## src/rtl/mem32_initiator.sv

```systemverilog
// mem32_initiator: burst bus initiator for the mem32 byte-addressed responder.
// Takes one burst command (read/write, start byte address, word count) and moves
// one 32-bit word per memory access. Write words arrive on a valid/ready stream.
// Read words leave on a valid/ready stream.
// Ports:
//   clk, rst (synchronous, active-low)
//   req_valid/req_ready/req_write/req_addr/req_len  burst command
//   wdata_valid/wdata_ready/wdata                   write word stream in
//   rdata_valid/rdata_ready/rdata                   read word stream out
//   done/err                                        end-of-burst pulse, rejected-command flag
//   mem_wr/mem_rd/mem_addr/mem_wdata/mem_rdata      memory pins
module mem32_initiator #(
  parameter int unsigned MEM_BYTES = 11,
  parameter int unsigned LEN_W     = 4
) (
  input  logic             clk,
  input  logic             rst,
  input  logic             req_valid,
  output logic             req_ready,
  input  logic             req_write,
  input  logic [31:0]      req_addr,
  input  logic [LEN_W-1:0] req_len,
  input  logic             wdata_valid,
  output logic             wdata_ready,
  input  logic [31:0]      wdata,
  output logic             rdata_valid,
  input  logic             rdata_ready,
  output logic [31:0]      rdata,
  output logic             done,
  output logic             err,
  output logic             mem_wr,
  output logic             mem_rd,
  output logic [31:0]      mem_addr,
  output logic [31:0]      mem_wdata,
  input  logic [31:0]      mem_rdata
);

  // Wide enough that addr + 4*len cannot wrap.
  localparam int unsigned EXT_W = 34;

  typedef enum logic [2:0] {
    IDLE,
    WR,
    RD_ISSUE,
    RD_WAIT,
    RD_HOLD,
    DONE
  } state_t;

  state_t           state;
  logic [31:0]      addr;
  logic [LEN_W-1:0] count;

  logic [EXT_W-1:0] last_byte_c;
  logic             bad_cmd_c;

  // Command range check on the last byte touched by the burst.
  always_comb begin
    last_byte_c = EXT_W'(req_addr) + (EXT_W'(req_len) << 2) - EXT_W'(1);
    bad_cmd_c   = (req_len == '0) || (last_byte_c > EXT_W'(MEM_BYTES - 1));
  end

  // Burst sequencer; every output is a register.
  always_ff @(posedge clk) begin
    if (!rst) begin
      state       <= IDLE;
      addr        <= '0;
      count       <= '0;
      req_ready   <= 1'b0;
      wdata_ready <= 1'b0;
      rdata_valid <= 1'b0;
      rdata       <= '0;
      done        <= 1'b0;
      err         <= 1'b0;
      mem_wr      <= 1'b0;
      mem_rd      <= 1'b0;
      mem_addr    <= '0;
      mem_wdata   <= '0;
    end else begin
      mem_wr <= 1'b0;
      mem_rd <= 1'b0;
      done   <= 1'b0;
      err    <= 1'b0;
      case (state)
        IDLE: begin
          req_ready <= 1'b1;
          if (req_valid && req_ready) begin
            req_ready <= 1'b0;
            addr      <= req_addr;
            count     <= req_len;
            if (bad_cmd_c) begin
              state <= DONE;
              done  <= 1'b1;
              err   <= 1'b1;
            end else if (req_write) begin
              state       <= WR;
              wdata_ready <= 1'b1;
            end else begin
              state    <= RD_ISSUE;
              mem_rd   <= 1'b1;
              mem_addr <= req_addr;
            end
          end
        end
        WR: begin
          if (count == '0) begin
            // Last mem_wr is on the pins this cycle; done follows it.
            state <= DONE;
            done  <= 1'b1;
          end else if (wdata_valid && wdata_ready) begin
            mem_wr    <= 1'b1;
            mem_addr  <= addr;
            mem_wdata <= wdata;
            addr      <= addr + 32'd4;
            count     <= count - LEN_W'(1);
            if (count == LEN_W'(1)) wdata_ready <= 1'b0;
          end
        end
        RD_ISSUE: state <= RD_WAIT;
        RD_WAIT: begin
          // Memory registers its read, so data is valid during this cycle.
          rdata       <= mem_rdata;
          rdata_valid <= 1'b1;
          state       <= RD_HOLD;
        end
        RD_HOLD: begin
          if (rdata_ready) begin
            rdata_valid <= 1'b0;
            addr        <= addr + 32'd4;
            count       <= count - LEN_W'(1);
            if (count == LEN_W'(1)) begin
              state <= DONE;
              done  <= 1'b1;
            end else begin
              state    <= RD_ISSUE;
              mem_rd   <= 1'b1;
              mem_addr <= addr + 32'd4;
            end
          end
        end
        DONE: begin
          state     <= IDLE;
          req_ready <= 1'b1;
        end
        default: state <= IDLE;
      endcase
    end
  end

endmodule

```

## config.mk

```make
export PLATFORM = ihp-sg13g2
export DESIGN_NAME = mem32_initiator
export DESIGN_NICKNAME = d
export VERILOG_FILES = /design/src/rtl/mem32_initiator.sv
export SDC_FILE = /design/constraint.sdc
export NUM_CORES = 1
export LEC_CHECK = 0
export ABC_AREA = 1
export BUFFER_PORTS_ARGS = -buffer_cell sg13g2_buf_4
export CAP_MARGIN = 10
export CORE_ASPECT_RATIO = 0.6
export CORE_UTILIZATION = 56
export CTS_CLUSTER_DIAMETER = 40
export DETAILED_ROUTE_END_ITERATION = 12
export PLACE_DENSITY = 0.84
export RECOVER_POWER = 100
export SYNTH_ARGS = -nofsm -noshare
export SYNTH_HDL_FRONTEND = slang
export SYNTH_SLANG_ARGS = --single-unit
```

## constraint.sdc

```tcl
create_clock -name clk -period 3.1 [get_ports clk]
set_input_delay 0.31 -clock clk [delete_from_list [all_inputs] [get_ports clk]]
set_output_delay 0.31 -clock clk [all_outputs]
set_load 0.02 [all_outputs]
```

==> results of run 1 <==
sequential cells by signal, summed over array words and instances, names as in the netlist:
| name | flops |
|---|---|
| mem_wr | 1 |
| wdata_ready | 1 |
| req_ready | 1 |
| err | 1 |
| rdata_valid | 1 |
| addr | 32 |
| count | 4 |
| rdata | 32 |
| state | 3 |
| mem_wdata | 32 |
| mem_rd | 1 |
| mem_addr | 32 |
| done | 1 |
logic make-up after synthesis:
kind of cell | share of synthesized area
other | 0.000452
buffers and inverters | 0.0828
AOI/OAI and AO/OA | 0.168
and+or+nand+nor | 0.246
DFF | 0.434
xor gates and xnor gates | 0.0688
power groups by stage:
| stage | logic [W] | clock network, W | registers (W) |
|---|---|---|---|
| 2_1_floorplan | 0.00174 | 0 | 0.00341 |
| 3_3_place_gp | 0.00278 | 0 | 0.00332 |
| 3_5_place_dp | 0.00284 | 0 | 0.00333 |
| 4_1_cts | 0.00287 | 0.00224 | 0.00331 |
| 5_1_grt | 0.00306 | 0.00233 | 0.00333 |
| 6_report | 0.00278 | 0.00222 | 0.00330 |
Yosys cell counts:
library cell | count | share of area
a21oi_1 | 110 | 0.062
a21oi_2 | 1 | 0.00090
a221oi_1 | 47 | 0.043
a22oi_1 | 1 | 0.00068
and2_1 | 3 | 0.0017
and3_1 | 1 | 0.00079
buf_1 | 57 | 0.026
buf_2 | 4 | 0.0023
buf_4 | 3 | 0.0027
buf_8 | 1 | 0.0015
dfrbpq_1 | 142 | 0.43
inv_1 | 149 | 0.051
nand2_1 | 182 | 0.082
nand2_2 | 11 | 0.0075
nand2b_1 | 42 | 0.024
nand3_1 | 54 | 0.031
nand4_1 | 7 | 0.0048
nor2_1 | 104 | 0.047
nor2_2 | 7 | 0.0048
nor2b_1 | 46 | 0.026
nor2b_2 | 4 | 0.0032
nor3_1 | 15 | 0.0085
nor3_2 | 3 | 0.0031
nor4_1 | 3 | 0.0020
o21ai_1 | 109 | 0.062
or2_1 | 1 | 0.00057
tiehi | 1 | 0.00045
xnor2_1 | 50 | 0.045
xor2_1 | 26 | 0.024
worst max-delay path: cells and delay by family (launching register included):
family / cells / cell delay, ns
buf+inv: 1 / 0.10
xor+xnor: 1 / 0.12
simple gates: 27 / 2.28
flops: 1 / 0.27
final cells by class:
cell class / instances / area (sq um) / share of cell area
Multi-Input combinational cell: 827 / 7760 / 0.367
Sequential cell: 142 / 6960 / 0.329
Timing Repair Buffer: 302 / 2990 / 0.142
Clock buffer: 49 / 1500 / 0.0712
Tie cell: 142 / 1030 / 0.0488
Inverter: 149 / 811 / 0.0384
Clock inverter: 14 / 76.2 / 0.00361
through the flow:
| stage | cells | hold slack [ns] | setup WS, ns | TNS, ns | util |
|---|---|---|---|---|---|
| 2_1_floorplan | 1325 | 0.310 | 0.454 | 0 | - |
| 3_3_place_gp | 1558 | 0.277 | 0.0652 | 0 | 0.723 |
| 3_5_place_dp | 1558 | 0.280 | -0.0502 | -0.490 | 0.723 |
| 4_1_cts | 1621 | 0.117 | 0.230 | 0 | 0.779 |
| 5_1_grt | 1625 | 0.115 | 0.0124 | 0 | 0.754 |
| 6_report | 1625 | 0.149 | 0.207 | 0 | 0.754 |
what timing repair did:
item,CTS,global route
setup buffers,0,4
endpoints found under the hold margin,0,0
endpoints found under the setup margin,0,31
gates resized for setup,0,4
final timing paths:
path | endpoint | slack (ns)
worst min register to register | rdata[11]$_SDFFE_PN0P_ | 0.28
worst min-delay path | mem_wdata[9]$_SDFFE_PN0P_ | 0.15
worst max-delay path | mem_addr[29]$_SDFFE_PN0P_ | 0.21
worst max register to register | mem_addr[29]$_SDFFE_PN0P_ | 0.21
per-layer routing:
metal / GRT usage / vias up / part of all wire
Metal3: 0.206 / 215 / 0.46
Metal2: 0.285 / 4085 / 0.51
Metal5: 0 / - / 0.00036
Metal1: - / 4704 / -
Metal4: 0.00155 / 5 / 0.027
placed cells by master (no fill, tap or decap), types with 4 or more instances in the layout:
cell      Yosys  final
nor3_1       15     15
a21oi_1     110    110
nand2_1     182    180
xnor2_1      50     50
a221oi_1     47     47
nand2_2      11     13
nor2_1      104    104
nand2b_1     42     42
buf_8         1     34
nand4_1       7      7
tiehi         1    142
nor2b_2       4      4
nand3_1      54     54
buf_16        0     16
xor2_1       26     26
buf_1        57    191
dfrbpq_1    142    142
o21ai_1     109    109
nor2b_1      46     46
buf_4         3    107
inv_1       149    163
nor2_2        7      7
==> qor.txt, run 1 <==
Crit-path max FO -> 5
Tot Pwr -> 0.00831 W
Clock Root Buffer -> buf_8
Slowest-stage cell, CP -> dfrbpq_1
Max Buffers Root-to-Sink -> 3
Synth Instances -> 1184
DR WL/cell -> 24.0 microns
Power Density -> 393 nW/um^2
CTS tree -> done
YS warnings -> 1
Final-report hold violation count -> 0
1st-iter DRT viols -> 445
Die H -> 166 microns
Number of diodes -> 0
Cell area after synthesis -> 16000 sq um
Final HPWL DP -> 32000 microns
Final nets -> 1719
Htree depth -> 5
Number of well taps -> 0
Period minus WS final -> 2.89 ns
Cts bufs inserted -> 49
Clock-pin slew on the worst setup and hold paths -> 0.03 ns
Pleak -> 559 nW
Placer Congestion -> 0.527
Effective utilization at floorplan -> 0.573
Setup crit end kind -> flop
Slew Limit Fails -> 0
Clk pwr share -> 0.268
Antenna Nets Post-Route -> 0
Worst Path Required -> 3.35 ns
Placed cell areas -> 20200 sq um
Clock Sinks -> 142
Clock Skews -> 0.0102 ns
Tcrit/Tclk final -> 0.933
Avg Vias per Cell -> 5.54
Vias in the first global route -> 9161
Hold-fix buffers, CTS -> 0
Cell mode on critical path -> nand2_2
Reg power frac -> 0.397
Worst setup SP type -> flop
Yosys reg bits -> 142
Sw Share -> 0.313
Mean Syn Cell Area -> 13.5 sq um
Total GRT Usage -> 0.121
Metal4 Wirelength -> 1070 microns
Worst setup path startpoint -> addr[2]$_SDFFE_PN0P_
Initial antenna violation count -> 0
Status -> complete, but fails checks
Distinct cells, synth -> 29
PortBufs -> 208
Die area -> 42100 sq um
Seq/Total Area, Yosys -> 0.434
# Max-Cap Violations -> 0
R2R Path Start -> addr[2]$_SDFFE_PN0P_
Setup repair after global routing missed its margin -> false
Core ar. -> 28000 sq um
Metal3 wire len -> 18200 microns
First-pass GRT wire length -> 60600 microns
GRT overflow -> 0
Worst-Margin Slew -> 0.477 ns
Filler instances -> 1319
Largest net degree at the start of global routing -> 17
Worst vdd ir -> 9.01 mV
Top-level I/O count -> 209
WL Metal2 -> 19800 microns
Reg2reg path depth -> 29
P&R area growth vs syn -> 31.7%
Worst Hold Class -> primary input to flop
Combinational group share of total power -> 0.335
Crit Path Category -> flop to flop
Failing checks -> fanout limit
Fmax achieved -> 346 MHz
DRC Markers -> 0
Endpoints failing setup -> 0
Final Instance Area -> 21100 sq um
Die width -> 254 microns
DRT Pass-1 Iters -> 5
Vias -> 9009
# rows -> 34
Critical Path AT -> 3.14 ns
Max-fanout violation count -> 1
Min-delay src -> wdata[9]
Internal power -> 0.00570 W
Worst relative slew slack -> 0.810
Hold Path Cell Cnt -> 3
Final WL -> 39100 microns
Share of cells above drive strength 1 -> 0.116
Clock Latency Late Sink -> 0.37 ns
Switching power -> 0.00260 W
Max incr delay on CP -> 0.27 ns
(Power assumes the default switching activity.)
==> inputs of run 2 (changes only) <==
--- a/config.mk
+++ b/config.mk
@@ -7,7 +7,7 @@
 export LEC_CHECK = 0
 export ABC_AREA = 1
 export BUFFER_PORTS_ARGS = -buffer_cell sg13g2_buf_4
-export CAP_MARGIN = 10
+export CAP_MARGIN = 20
 export CORE_ASPECT_RATIO = 0.6
 export CORE_UTILIZATION = 56
 export CTS_CLUSTER_DIAMETER = 40
==> constraint.sdc (replaced) <==
create_clock -name clk -period 2.83 [get_ports clk]
set_input_delay 0.283 -clock clk [delete_from_list [all_inputs] [get_ports clk]]
set_output_delay 0.283 -clock clk [all_outputs]
set_load 0.02 [all_outputs]
==> run 2 against run 1 <==
Compared with the run above: the flow still finishes with violations (fanout limit); count of clock-buffer cells in the layout unchanged; die area unchanged; core utilization is 1.7 points higher; hold slack lost 0.028 ns; global-route usage increased by 0.46 points.
==> qor.txt, run 2 (synthesized netlist as in run 1, its figures left out) <==
Worst relative slew slack -> 0.821 (was 0.810)
Clock-pin slew on the worst setup and hold paths -> 0.03 ns (about the same)
Die area -> 42100 sq um (unchanged)
Commonest non-fill, non-tap cell in the layout -> buf_1 (unchanged)
Clock Skews -> 0.0162 ns (was 0.0102 ns)
Crit Path Category -> flop to flop (unchanged)
Worst Path Required -> 3.08 ns (was 3.35 ns)
Worst hold slack -> 0.121 ns (was 0.149 ns)
Total GRT Usage -> 0.126 (was 0.121)
Worst Hold Class -> primary input to flop (unchanged)
Top layer in use -> Metal5 (unchanged)
Status -> complete, but fails checks (unchanged)
Effective utilization at floorplan -> 0.573 (unchanged)
Number of diodes -> 0 (unchanged)
Antenna Nets Post-Route -> 0 (unchanged)
Number of well taps -> 0 (unchanged)
Tcrit/Tclk final -> 0.977 (was 0.933)
Placed cell areas -> 20600 sq um (was 20200 sq um)
Vias in the first global route -> 9476 (was 9161)
Endpoints failing setup -> 0 (unchanged)
P&R area growth vs syn -> 34.7% (was 31.7%)
Placer Congestion -> 0.525 (was 0.527)
Setup crit end kind -> flop (unchanged)
Final HPWL DP -> 32700 microns (was 32000 microns)
Final WL -> 40800 microns (was 39100 microns)
Failing checks -> fanout limit (unchanged)
Final-report hold violation count -> 0 (unchanged)
# Max-Cap Violations -> 0 (unchanged)
Buf/Inv on CP -> 2 (was 1)
DP Cell Count -> 1592 (was 1558)
Final non-filler cell total -> 1675 (was 1625)
CTS tree -> done (unchanged)
WL Metal2 -> 21100 microns (was 19800 microns)
Worst-Margin Slew -> 0.448 ns (was 0.477 ns)
Clock Sinks -> 142 (unchanged)
Core ar. -> 28000 sq um (unchanged)
Final setup TNS -> 0 ns (unchanged)
Vias -> 9268 (was 9009)
PortBufs -> 208 (unchanged)
Max-fanout violation count -> 1 (unchanged)
Metal4 Wirelength -> 1070 microns (about the same)
Power Density -> 429 nW/um^2 (was 393 nW/um^2)
Setup repair after global routing missed its margin -> true (was false)
Cts bufs inserted -> 49 (unchanged)
DR WL/cell -> 24.4 microns (was 24.0 microns)
Slowest-stage cell, CP -> dfrbpq_2 (was dfrbpq_1)
Fmax achieved -> 362 MHz (was 346 MHz)
Critical Path AT -> 3.02 ns (was 3.14 ns)
Metal3 wire len -> 18600 microns (was 18200 microns)
Top-level I/O count -> 209 (unchanged)
DP Worst Slack -> -0.257 ns (was -0.0502 ns)
Largest net degree at the start of global routing -> 17 (unchanged)
Slack of the critical path -> 0.0661 ns (was 0.207 ns)
Worst path top cell family by delay -> simple AND/OR/NAND/NOR gates (unchanged)
Die width -> 254 microns (unchanged)
DRT Pass-1 Iters -> 5 (unchanged)
Cell mode on critical path -> nand2_2 (unchanged)
Period minus WS final -> 2.76 ns (was 2.89 ns)
Die H -> 166 microns (unchanged)
Max Buffers Root-to-Sink -> 3 (unchanged)
Max incr delay on CP -> 0.19 ns (was 0.27 ns)
Clock Latency Late Sink -> 0.37 ns (about the same)
Initial antenna violation count -> 0 (unchanged)
Worst vdd ir -> 9.56 mV (was 9.01 mV)
# rows -> 34 (unchanged)
Pleak -> 547 nW (was 559 nW)
Slew Limit Fails -> 0 (unchanged)
Avg Vias per Cell -> 5.53 (was 5.54)
Clock Root Buffer -> buf_8 (unchanged)
Commonest non-fill, non-tap cells in the layout -> buf_1 (233), nand2_1 (173), inv_1 (163) (was buf_1 (191), nand2_1 (180), inv_1 (163))
GRT overflow -> 0 (unchanged)
First-pass GRT wire length -> 62700 microns (was 60600 microns)
Final nets -> 1769 (was 1719)
1st-iter DRT viols -> 447 (was 445)
Worst setup SP type -> flop (unchanged)
Final Instance Area -> 21600 sq um (was 21100 sq um)
Share of cells above drive strength 1 -> 0.124 (was 0.116)
Crit-path max FO -> 4 (was 5)
Htree depth -> 5 (unchanged)
DRC Markers -> 0 (unchanged)
==> run 2: changes by cell type in the layout (fill, tap and decap cells not counted) <==
cell and change:
dfrbpq_2 +3, nand2_2 +7, nor2_1 -2, buf_4 +4, nor2_2 +2, nand2_1 -7, dlygate4sd2_1 +1, buf_8 +3
buf_1 +42, dfrbpq_1 -3
==> run 2: repair_timing <==
action                                 CTS  global route
setup endpoints to repair                0            39
setup buffers                            0            20
hold buffers                             0             0
resized for setup                        0            16
endpoints found under the hold margin    0             0
==> run 2: tightest hold or removal path, cell delays in order <==
cell and delay (ns):
buf_4 0.06, o21ai_1 0.09, a21oi_1 0.03
==> run 2: routing by layer <==
metal,up-vias,global-route usage
Metal1,4801,-
Metal2,4234,0.298
Metal3,229,0.211
Metal4,4,0.00207
Metal5,-,0
==> run 2: worst paths after layout <==
path | from | to | slack (ns) | cells after the start
hold reg to reg | rdata[12]$_SDFFE_PN0P_ | rdata[12]$_SDFFE_PN0P_ | 0.29 | 2
setup / recovery | addr[2]$_SDFFE_PN0P_ | mem_addr[30]$_SDFFE_PN0P_ | 0.07 | 29
hold / removal | wdata[23] | mem_wdata[23]$_SDFFE_PN0P_ | 0.12 | 3
setup reg to reg | addr[2]$_SDFFE_PN0P_ | mem_addr[30]$_SDFFE_PN0P_ | 0.07 | 29
==> run 2: power breakdown <==
part           internal (W)  switching [W]  total (W)
clock network       0.00169       0.000761    0.00245
registers           0.00341       0.000192    0.00360
logic               0.00125        0.00197    0.00322
==> run 2: area by class of cell <==
| class | instances | area (sq um) |
|---|---|---|
| Multi-Input combinational cell | 827 | 7790 |
| Sequential cell | 142 | 6960 |
| Fill cell | 1236 | 6390 |
| Timing Repair Buffer | 352 | 3440 |
| Clock buffer | 49 | 1500 |
| Tie cell | 142 | 1030 |
| Inverter | 149 | 811 |
| Clock inverter | 14 | 76.2 |
==> run 2: stage by stage <==
stage               total power (W)   util
floorplan                   0.00564      -
global placement            0.00680  0.735
detailed placement          0.00689  0.735
CTS                         0.00938  0.791
global route                0.00972  0.772
finish                      0.00928  0.772
==> inputs of run 3 (changes only) <==
--- a/config.mk
+++ b/config.mk
@@ -12,7 +12,7 @@
 export CORE_UTILIZATION = 56
 export CTS_CLUSTER_DIAMETER = 40
 export DETAILED_ROUTE_END_ITERATION = 12
-export PLACE_DENSITY = 0.84
+export PLACE_DENSITY = 0.89
 export RECOVER_POWER = 100
 export SYNTH_ARGS = -nofsm -noshare
 export SYNTH_HDL_FRONTEND = slang
==> run 3 against run 2 <==
Compared with the run above: die area did not move; combinational power barely moved; sequential power barely moved; clock power barely moved; clock skew fell by 0.0013 ns; wire length rose by 2.1%; flip-flop and latch count did not move; cell count fell by 0.12%; core utilization fell by 0.20 points; hold slack got worse by 0.00075 ns; worst setup slack got worse by 0.0017 ns; non-clock buffer count fell by 2; the flow still finishes with violations (fanout limit).
==> qor.txt, run 3 (synthesized netlist as in run 1, its figures left out) <==
Die H -> 166 microns (unchanged)
Period minus WS final -> 2.77 ns (was 2.76 ns)
Final nets -> 1767 (was 1769)
Clock Latency Late Sink -> 0.37 ns (about the same)
Worst setup SP type -> flop (unchanged)
Vias in the first global route -> 9475 (was 9476)
Antenna Nets Post-Route -> 0 (unchanged)
Failing checks -> fanout limit (unchanged)
Crit-path max FO -> 4 (unchanged)
Fmax achieved -> 362 MHz (about the same)
1st-iter DRT viols -> 500 (was 447)
Endpoints failing setup -> 0 (unchanged)
Effective utilization at floorplan -> 0.573 (unchanged)
Total GRT Usage -> 0.128 (was 0.126)
Worst relative slew slack -> 0.829 (was 0.821)
Max incr delay on CP -> 0.19 ns (about the same)
Status -> complete, but fails checks (unchanged)
Worst-Margin Slew -> 0.428 ns (was 0.448 ns)
DR WL/cell -> 24.9 microns (was 24.4 microns)
Number of well taps -> 0 (unchanged)
Avg Vias per Cell -> 5.69 (was 5.53)
Pleak -> 550 nW (was 547 nW)
GRT overflow -> 0 (unchanged)
FF-to-FF setup slack -> 0.06 ns (was 0.07 ns)
Tcrit/Tclk final -> 0.977 (about the same)
DRT Pass-1 Iters -> 4 (was 5)
DRC Markers -> 0 (unchanged)
Filler instances -> 1247 (was 1236)
Placer Congestion -> 0.535 (was 0.525)
Share of cells above drive strength 1 -> 0.122 (was 0.124)
Combinational group share of total power -> 0.349 (was 0.347)
Vias -> 9520 (was 9268)
Top-level I/O count -> 209 (unchanged)
Final Util -> 0.770 (was 0.772)
Commonest non-fill, non-tap cells in the layout -> buf_1 (230), nand2_1 (177), inv_1 (163) (was buf_1 (233), nand2_1 (173), inv_1 (163))
Power Density -> 432 nW/um^2 (was 429 nW/um^2)
DP Cell Count -> 1594 (was 1592)
Metal2 GRT Util -> 0.314 (was 0.298)
Clock-pin slew on the worst setup and hold paths -> 0.03 ns (about the same)
Final WL -> 41700 microns (was 40800 microns)
Slew Limit Fails -> 0 (unchanged)
Number of diodes -> 0 (unchanged)
First-pass GRT wire length -> 63600 microns (was 62700 microns)
Reg power frac -> 0.389 (was 0.388)
Die width -> 254 microns (unchanged)
Final HPWL DP -> 33000 microns (was 32700 microns)
Worst Path Required -> 3.05 ns (was 3.08 ns)
Critical Path AT -> 2.99 ns (was 3.02 ns)
Final non-filler cell total -> 1673 (was 1675)
Cts bufs inserted -> 49 (unchanged)
Metal3 usage -> 0.207 (was 0.211)
Max Buffers Root-to-Sink -> 3 (unchanged)
CTS tree -> done (unchanged)
Initial antenna violation count -> 0 (unchanged)
Setup crit end kind -> flop (unchanged)
Sw Share -> 0.319 (was 0.316)
P&R area growth vs syn -> 34.4% (was 34.7%)
Global route hottest layer -> Metal2 (unchanged)
Worst Hold Class -> primary input to flop (unchanged)
Commonest non-fill, non-tap cell in the layout -> buf_1 (unchanged)
Buf/Inv on CP -> 3 (was 2)
Core ar. -> 28000 sq um (unchanged)
Final setup TNS -> 0 ns (unchanged)
Slowest-stage cell, CP -> dfrbpq_1 (was dfrbpq_2)
Largest net degree at the start of global routing -> 17 (unchanged)
Worst path top cell family by delay -> simple AND/OR/NAND/NOR gates (unchanged)
Metal4 GRT Util -> 0.000931 (was 0.00207)
Die area -> 42100 sq um (unchanged)
Final-report hold violation count -> 0 (unchanged)
Max-fanout violation count -> 1 (unchanged)
Switching power -> 0.00297 W (was 0.00293 W)
Clock Sinks -> 142 (unchanged)
Clock Skews -> 0.0149 ns (was 0.0162 ns)
Slack of the critical path -> 0.0644 ns (was 0.0661 ns)
Cell mode on critical path -> nand2_2 (unchanged)
PortBufs -> 208 (unchanged)
Worst vdd ir -> 6.73 mV (was 9.56 mV)
Htree depth -> 5 (unchanged)
Clk pwr share -> 0.263 (was 0.264)
Internal power -> 0.00633 W (was 0.00635 W)
# Max-Cap Violations -> 0 (unchanged)
Clock Root Buffer -> buf_8 (unchanged)
Setup repair after global routing missed its margin -> true (unchanged)
DP Worst Slack -> -0.332 ns (was -0.257 ns)
# rows -> 34 (unchanged)
Crit Path Category -> flop to flop (unchanged)
-- run 3: changes by cell type in the layout (fill, tap and decap cells not counted) --
cell,previous run,this run
nand2_1,173,177
buf_8,37,35
nor2_2,9,10
dlygate4sd2_1,1,0
nand2_2,20,16
buf_2,3,6
nor2_1,102,101
buf_4,111,112
dfrbpq_2,3,1
dfrbpq_1,139,141
buf_1,233,230
-- run 3: power by group through the flow --
stage / combinational (W) / sequential (W) / clock (W)
detailed placement: 0.00322 / 0.00364 / 0
finish: 0.00324 / 0.00362 / 0.00244
CTS: 0.00329 / 0.00363 / 0.00245
global placement: 0.00311 / 0.00363 / 0
floorplan: 0.00191 / 0.00374 / 0
global route: 0.00352 / 0.00365 / 0.00257
-- run 3: routing by layer --
metal   part of all wire  wire, microns  vias to the layer above
Metal1                 -              -                     4793
Metal2              0.52          21500                     4347
Metal3              0.44          18400                      364
Metal4             0.039           1610                       16
Metal5            0.0030            124                        -
-- run 3: path summary, 6_finish.rpt --
check | from | endpoint | cells after the start
setup / recovery | addr[2]$_SDFFE_PN0P_ | addr[30]$_SDFFE_PN0P_ | 28
hold / removal | wdata[27] | mem_wdata[27]$_SDFFE_PN0P_ | 3
setup reg to reg | addr[2]$_SDFFE_PN0P_ | addr[30]$_SDFFE_PN0P_ | 28
hold reg to reg | rdata[17]$_SDFFE_PN0P_ | rdata[17]$_SDFFE_PN0P_ | 2
-- run 3: through the flow --
stage                     hold WS [ns]  area, sq um  total power [W]
after detailed placement         0.282        20600          0.00687
after floorplan                  0.310        17100          0.00564
final                            0.120        21600          0.00930
after global placement           0.278        20500          0.00674
after CTS                       0.0873        22100          0.00937
after global routing            0.0968        21600          0.00973
-- run 3: final cells by class --
| class | count | area (sq um) | area share |
|---|---|---|---|
| multi-input combinational | 827 | 7780 | 0.361 |
| sequential | 142 | 6960 | 0.323 |
| timing repair buffer | 350 | 3400 | 0.158 |
| clock buffer | 49 | 1500 | 0.0698 |
| tie | 142 | 1030 | 0.0478 |
| inverter | 149 | 811 | 0.0376 |
| clock inverter | 14 | 76.2 | 0.00354 |
-- run 3: worst min-delay path, stage by stage --
cell	delay (ns)
buf_4	0.06
o21ai_1	0.08
a21oi_1	0.03
-- run 3: what timing repair did --
action,CTS,global route
resized for setup,0,15
setup buffers,0,16
hold buffers,0,0
endpoints found under the setup margin,0,38
